$ cat src/rtl/conv_pkg.sv
// Shared definitions for the convolution accelerator input side:
// default geometry, derived address widths and the loader state type.
package conv_pkg;

  localparam int INW_DEF  = 12;
  localparam int R_DEF    = 16;
  localparam int C_DEF    = 17;
  localparam int MAXK_DEF = 4;

  localparam int X_ADDR_BITS = $clog2(R_DEF * C_DEF);
  localparam int W_ADDR_BITS = $clog2(MAXK_DEF * MAXK_DEF);
  localparam int K_BITS      = $clog2(MAXK_DEF + 1);

  typedef enum logic [1:0] {
    IDLE   = 2'd0,
    LOAD_W = 2'd1,
    LOAD_X = 2'd2,
    DONE   = 2'd3
  } load_state_t;

endpackage

$ cat src/rtl/memory_dual_port.sv
// Simple dual-port RAM: one synchronous write port, one read port with a
// single cycle of registered read latency. Contents are never reset.
module memory_dual_port #(
  parameter int WIDTH     = 12,
  parameter int SIZE      = 16,
  parameter int ADDR_BITS = $clog2(SIZE)
) (
  input  logic                 clk,
  input  logic                 write_enable,
  input  logic [ADDR_BITS-1:0] write_addr,
  input  logic [WIDTH-1:0]     write_data,
  input  logic [ADDR_BITS-1:0] read_addr,
  output logic [WIDTH-1:0]     read_data
);

  logic [WIDTH-1:0] mem [SIZE];

  // Write on the clock edge when enabled; read data is registered.
  always_ff @(posedge clk) begin
    if (write_enable) begin
      mem[write_addr] <= write_data;
    end
    read_data <= mem[read_addr];
  end

endmodule

$ cat src/rtl/input_mems_loader.sv
// AXI-Stream sink that fills the kernel (W) and image (X) operand memories
// for the convolution core, then holds them until the core releases them.
module input_mems_loader
  import conv_pkg::*;
#(
  parameter  int INW         = INW_DEF,
  parameter  int R           = R_DEF,
  parameter  int C           = C_DEF,
  parameter  int MAXK        = MAXK_DEF,
  localparam int X_ADDR_BITS = $clog2(R * C),
  localparam int W_ADDR_BITS = $clog2(MAXK * MAXK),
  localparam int K_BITS      = $clog2(MAXK + 1)
) (
  input  logic                   clk,
  input  logic                   reset,
  input  logic [INW-1:0]         INPUT_TDATA,
  input  logic                   INPUT_TVALID,
  input  logic [K_BITS:0]        INPUT_TUSER,
  output logic                   INPUT_TREADY,
  output logic                   inputs_loaded,
  input  logic                   compute_finished,
  output logic [K_BITS-1:0]      K,
  input  logic [X_ADDR_BITS-1:0] X_read_addr,
  output logic [INW-1:0]         X_data,
  input  logic [W_ADDR_BITS-1:0] W_read_addr,
  output logic [INW-1:0]         W_data
);

  localparam logic [X_ADDR_BITS-1:0] X_LAST = X_ADDR_BITS'(R * C - 1);

  // A kernel size of 0 or above MAXK is treated as the largest kernel.
  function automatic logic [K_BITS-1:0] sat_k(input logic [K_BITS-1:0] k_in);
    if (k_in == '0 || k_in > K_BITS'(MAXK)) begin
      return K_BITS'(MAXK);
    end
    return k_in;
  endfunction

  // Index of the last kernel element for a KxK kernel.
  function automatic logic [W_ADDR_BITS-1:0] w_last_idx(input logic [K_BITS-1:0] k_in);
    int sq;
    sq = int'(k_in) * int'(k_in) - 1;
    return W_ADDR_BITS'(sq);
  endfunction

  load_state_t             state, state_n;
  logic [X_ADDR_BITS-1:0]  xcnt, xcnt_n;
  logic [W_ADDR_BITS-1:0]  wcnt, wcnt_n;
  logic [K_BITS-1:0]       k_reg, k_n;
  logic                    accept;
  logic                    x_we, w_we;
  logic [X_ADDR_BITS-1:0]  x_waddr;
  logic [W_ADDR_BITS-1:0]  w_waddr;
  logic [K_BITS-1:0]       k_field;

  assign INPUT_TREADY  = (state != DONE);
  assign inputs_loaded = (state == DONE);
  assign K             = k_reg;
  assign accept        = INPUT_TVALID && INPUT_TREADY;
  assign k_field       = INPUT_TUSER[K_BITS:1];

  // Control registers: state, write counters and the latched kernel size.
  always_ff @(posedge clk) begin
    if (reset) begin
      state <= IDLE;
      xcnt  <= '0;
      wcnt  <= '0;
      k_reg <= '0;
    end else begin
      state <= state_n;
      xcnt  <= xcnt_n;
      wcnt  <= wcnt_n;
      k_reg <= k_n;
    end
  end

  // Next-state, counter and memory-write decode for each accepted beat.
  always_comb begin
    state_n = state;
    xcnt_n  = xcnt;
    wcnt_n  = wcnt;
    k_n     = k_reg;
    x_we    = 1'b0;
    w_we    = 1'b0;
    x_waddr = xcnt;
    w_waddr = wcnt;
    unique case (state)
      IDLE: begin
        if (accept) begin
          if (INPUT_TUSER[0]) begin
            k_n     = sat_k(k_field);
            w_we    = 1'b1;
            w_waddr = '0;
            if (sat_k(k_field) == K_BITS'(1)) begin
              xcnt_n  = '0;
              state_n = LOAD_X;
            end else begin
              wcnt_n  = W_ADDR_BITS'(1);
              state_n = LOAD_W;
            end
          end else begin
            x_we    = 1'b1;
            x_waddr = '0;
            xcnt_n  = X_ADDR_BITS'(1);
            state_n = LOAD_X;
          end
        end
      end
      LOAD_W: begin
        if (accept) begin
          w_we = 1'b1;
          if (wcnt == w_last_idx(k_reg)) begin
            wcnt_n  = '0;
            xcnt_n  = '0;
            state_n = LOAD_X;
          end else begin
            wcnt_n = wcnt + 1'b1;
          end
        end
      end
      LOAD_X: begin
        if (accept) begin
          x_we = 1'b1;
          if (xcnt == X_LAST) begin
            state_n = DONE;
          end else begin
            xcnt_n = xcnt + 1'b1;
          end
        end
      end
      DONE: begin
        if (compute_finished) begin
          xcnt_n  = '0;
          wcnt_n  = '0;
          state_n = IDLE;
        end
      end
      default: state_n = IDLE;
    endcase
  end

  memory_dual_port #(
    .WIDTH     (INW),
    .SIZE      (R * C),
    .ADDR_BITS (X_ADDR_BITS)
  ) u_x_mem (
    .clk          (clk),
    .write_enable (x_we),
    .write_addr   (x_waddr),
    .write_data   (INPUT_TDATA),
    .read_addr    (X_read_addr),
    .read_data    (X_data)
  );

  memory_dual_port #(
    .WIDTH     (INW),
    .SIZE      (MAXK * MAXK),
    .ADDR_BITS (W_ADDR_BITS)
  ) u_w_mem (
    .clk          (clk),
    .write_enable (w_we),
    .write_addr   (w_waddr),
    .write_data   (INPUT_TDATA),
    .read_addr    (W_read_addr),
    .read_data    (W_data)
  );

endmodule

$ cat config.mk
export PLATFORM = ihp-sg13g2
export DESIGN_NAME = input_mems_loader
export DESIGN_NICKNAME = d
export VERILOG_FILES = /design/src/rtl/conv_pkg.sv /design/src/rtl/memory_dual_port.sv /design/src/rtl/input_mems_loader.sv
export SDC_FILE = /design/constraint.sdc
export NUM_CORES = 2
export LEC_CHECK = 0
export BUFFER_PORTS_ARGS = -buffer_cell sg13g2_buf_2
export CAP_MARGIN = 20
export CORE_MARGIN = 30
export CORE_UTILIZATION = 67
export DETAILED_ROUTE_END_ITERATION = 16
export GPL_ROUTABILITY_DRIVEN = 0
export GPL_TIMING_DRIVEN = 0
export PLACE_DENSITY = 0.88
export SKIP_CTS_REPAIR_TIMING = 1
export SLEW_MARGIN = 20
export SYNTH_ARGS = -nofsm -noshare
export SYNTH_HDL_FRONTEND = slang
export SYNTH_SLANG_ARGS = --single-unit
$ cat constraint.sdc
create_clock -name clk -period 4.3 [get_ports clk]
set_input_delay 0.86 -clock clk [delete_from_list [all_inputs] [get_ports clk]]
set_output_delay 0.86 -clock clk [all_outputs]
set_load 0.005 [all_outputs]
==> metrics.csv <==
metric,value,unit
Vias/cell,8.13,
die area,0.532,sq mm
Final HPWL DP,927,mm
CTS root buffer,buf_16,
Ys Warns,1,
top post-synthesis cells by area,"dfrbpq_1, mux2_1, mux4_1, buf_8, buf_4",
Reg2Reg Depth,15,
Critical Path Max Stage Delay,0.48,ns
status,"finished, violations left",
Critical Path Source Type,input pin,
fmax,0.196,GHz
final hold violation count,0,
worst hold slack,0.314,ns
number of port buffers,33,
Clk pwr share,36.4,%
max-fanout violation count,13,
Final TNS setup,-5.78,ns
Most Frequent Cell on Critical Path,buf_2,
CTS tree,done,
Worst-path clk slew,0.02,ns
Tcrit/Tclk final,119,%
final worst slack,-0.804,ns
Worst R2R End,u_x_mem.mem[198][7]$_DFFE_PP_,
sw frac,17.5,%
cell type with the highest aggregate area in the netlist,dfrbpq_1,
hold path start,u_x_mem.mem[198][4]$_DFFE_PP_,
Logic pwr share,6.1,%
Max H-tree Level,6,
Pwr Total,77.2,mW
first-pass GRT wire length,1470,mm
Main synth FF type,dfrbpq_1,
synthesized area,0.300,sq mm
Hold Path Sink,u_x_mem.mem[198][4]$_DFFE_PP_,
Placed Area,0.335,sq mm
drt drc,0,
cells along the critical path,buf_4 > buf_2 > buf_4 > buf_2 > buf_2 > buf_2 > buf_4 > buf_1 > buf_2 > buf_2 > nand2b_1 > a21oi_1 > or4_1 > nand4_1,
Core Region,0.445,sq mm
placed insts,15380,
Initial Util,67.4,%
cells after synthesis,10751,
number of global-route vias before repair,117480,
Internal Power,63.7,mW
Tap Count,0,
drt pass-1 iters,11,
Total Wirelength,1170,mm
setup violators final,12,
post-route ant nets,0,
Layout Area Growth over Synthesis,20.0,%
total track usage,27.1,%
post-DR wirelength/cell,73.4,microns
Worst-Margin Slew,1.19,ns
Max VDD drop,0.00688,V
Hold Path Cell Cnt,1,
worst-case clock skew,0.0281,ns
"Seq/Total Area, Yosys",57.1,%
die width,729,microns
initial DRC count,20891,
Crit path max-delay family,buffers and inverters,
CTS sink cnt,3498,
fin nets,15920,
total length of routed Metal3 wires,465,mm
routed wl Metal4,228,mm
Synth cell types,39,
Via Count,129829,
I/O pins,62,
Setup crit end kind,register,
Setup CP Type,input pin to register,
fraction of layout cells with a size suffix above 1,11.0,%
violated checks,"max-fanout violations, negative setup slack",
total CTS buffers,519,
required time worst endpoint,4.51,ns
pwr dens,214,mW/mm^2
largest net degree at the start of global routing,17,
worst r2r src,state[1]$_SDFFE_PP0P_,
final slew viol count,0,
slowest CP cell,buf_1,
Reg power frac,57.5,%
clock buffer depth,4,
max_slew headroom,52.5,%
Die Height,729,microns
Worst-Skew Late Latency,0.51,ns
Max-Cap Viols,0,
Yosys top cell area share,57.1,%
GRT overflow,0,
Post-Syn Area per Cell,27.9,sq um
Post-Layout Cell Count,15962,
synthesized flop and latch total,3498,
initial antenna violation count,39,
Worst EP arrival,5.32,ns
minimum clock period after layout,5.10,ns
Std-Cell Rows,176,
Metal2 wire length,410,mm
final instance area,0.360,sq mm
critical path peak fanout,8,
hold crit path type,register to register,
Net Sw Power,13.5,mW
R2R Setup Slk,0.40,ns
Buf/Inv on CP,10,
static leakage,8340,nW
## worst max-delay path by stage
stage | startpoint | to | slack [ns] | depth (start not counted)
final | X_read_addr[4] | u_x_mem.read_data[10]$_DFF_P_ | -0.80 | 14
after global routing | X_read_addr[2] | u_x_mem.read_data[0]$_DFF_P_ | -0.01 | 14
after CTS | X_read_addr[1] | u_x_mem.read_data[9]$_DFF_P_ | -2.08 | 16
after detailed placement | X_read_addr[1] | u_x_mem.read_data[9]$_DFF_P_ | -2.85 | 16
after global placement | X_read_addr[1] | u_x_mem.read_data[4]$_DFF_P_ | -0.35 | 10
after floorplan | X_read_addr[2] | u_x_mem.read_data[10]$_DFF_P_ | 2.02 | 10
## layer usage
metal,vias to the layer above,part of all wire (%),GRT usage [%]
Metal1,50174,-,-
Metal2,62693,35,51.1
Metal4,3089,19,14.5
Metal3,13873,40,40.4
Metal5,-,5.9,4.31
## flip-flops by register name, summed over array words and instances (netlist names)
register / cells
u_w_mem.mem: 192
u_w_mem.read_data: 12
u_x_mem.mem: 3264
K: 3
wcnt: 4
u_x_mem.read_data: 12
xcnt: 9
state: 2
## power groups by stage
stage | Combinational, mW | Clock [mW] | Sequential [mW]
final | 4.72 | 28.1 | 44.3
after global routing | 4.58 | 28.5 | 44.3
after CTS | 4.33 | 27.4 | 44.3
after detailed placement | 4.31 | 0 | 44.7
after global placement | 3.69 | 0 | 44.7
after floorplan | 2.07 | 0 | 44.7
## placed cells by master, fill, tap and decap left out, types with 2 or more instances in the layout
cell,instances
mux2_1,3681
dfrbpq_1,3498
tiehi,3498
buf_1,1361
mux4_1,850
buf_16,532
buf_4,338
buf_8,311
buf_2,308
o21ai_1,177
nand2b_1,158
nand2_1,153
nor2_2,145
nor2_1,133
a221oi_1,102
nand2_2,100
a21oi_1,92
nand3_1,73
a22oi_1,70
antennanp,66
nor3_1,52
and2_1,46
nand4_1,42
inv_1,30
nor4_1,27
nor2b_1,26
or2_1,21
a21o_1,14
or3_1,12
and3_1,9
or4_1,7
and4_1,7
nor3_2,6
nand3b_1,5
nor4_2,3
xnor2_1,3
nor2b_2,2
## cell families after synthesis
family                    after synthesis  share of synthesized area, %
DFF                                  3498                          57.1
muxes                                4531                          33.1
AOI/OAI and AO/OA                     456                          1.62
other                                   1                       0.00242
xor gates and xnor gates                3                        0.0145
and+or+nand+nor                      1030                          3.21
buffers and inverters                1232                          4.97
## synth_stat cells, drive strengths merged (30+ instances only)
library cell / count
o21ai: 177
nor2: 278
nand2: 253
mux4: 850
and2: 47
nand3: 73
a22oi: 70
a21oi: 93
buf: 1202
dfrbpq: 3498
nand4: 42
nor3: 58
nand2b: 159
inv: 30
nor4: 30
mux2: 3681
a221oi: 102
## through the flow
stage,utilization [%],setup slack [ns]
2_1_floorplan,-,2.02
3_3_place_gp,73.2,-0.352
3_5_place_dp,75.4,-2.85
4_1_cts,80.8,-2.08
5_1_grt,80.9,-0.0143
6_report,80.9,-0.804
## worst register-to-register path, stage delays in order (launching register included)
cell and delay [ns]:
dfrbpq_1 0.20, buf_8 0.10, buf_1 0.27, nor2b_2 0.12, and2_2 0.16, buf_8 0.10
buf_1 0.18, nor4_1 0.95, and3_1 0.38, buf_8 0.13, buf_8 0.08, buf_1 0.23
nand2_2 0.20, buf_8 0.14, buf_1 0.31, mux2_1 0.23
## area by class of cell
type / count / area, sq um
Antenna cell: 66 / 359
Fill cell: 13678 / 84800
Multi-Input combinational cell: 6020 / 114000
Timing Repair Buffer: 1118 / 10200
Sequential cell: 3498 / 171000
Tie cell: 3498 / 25400
Inverter: 30 / 163
Buffer: 1202 / 14800
Clock buffer: 530 / 24000
Note: power is estimated with default switching activity, not from simulation.
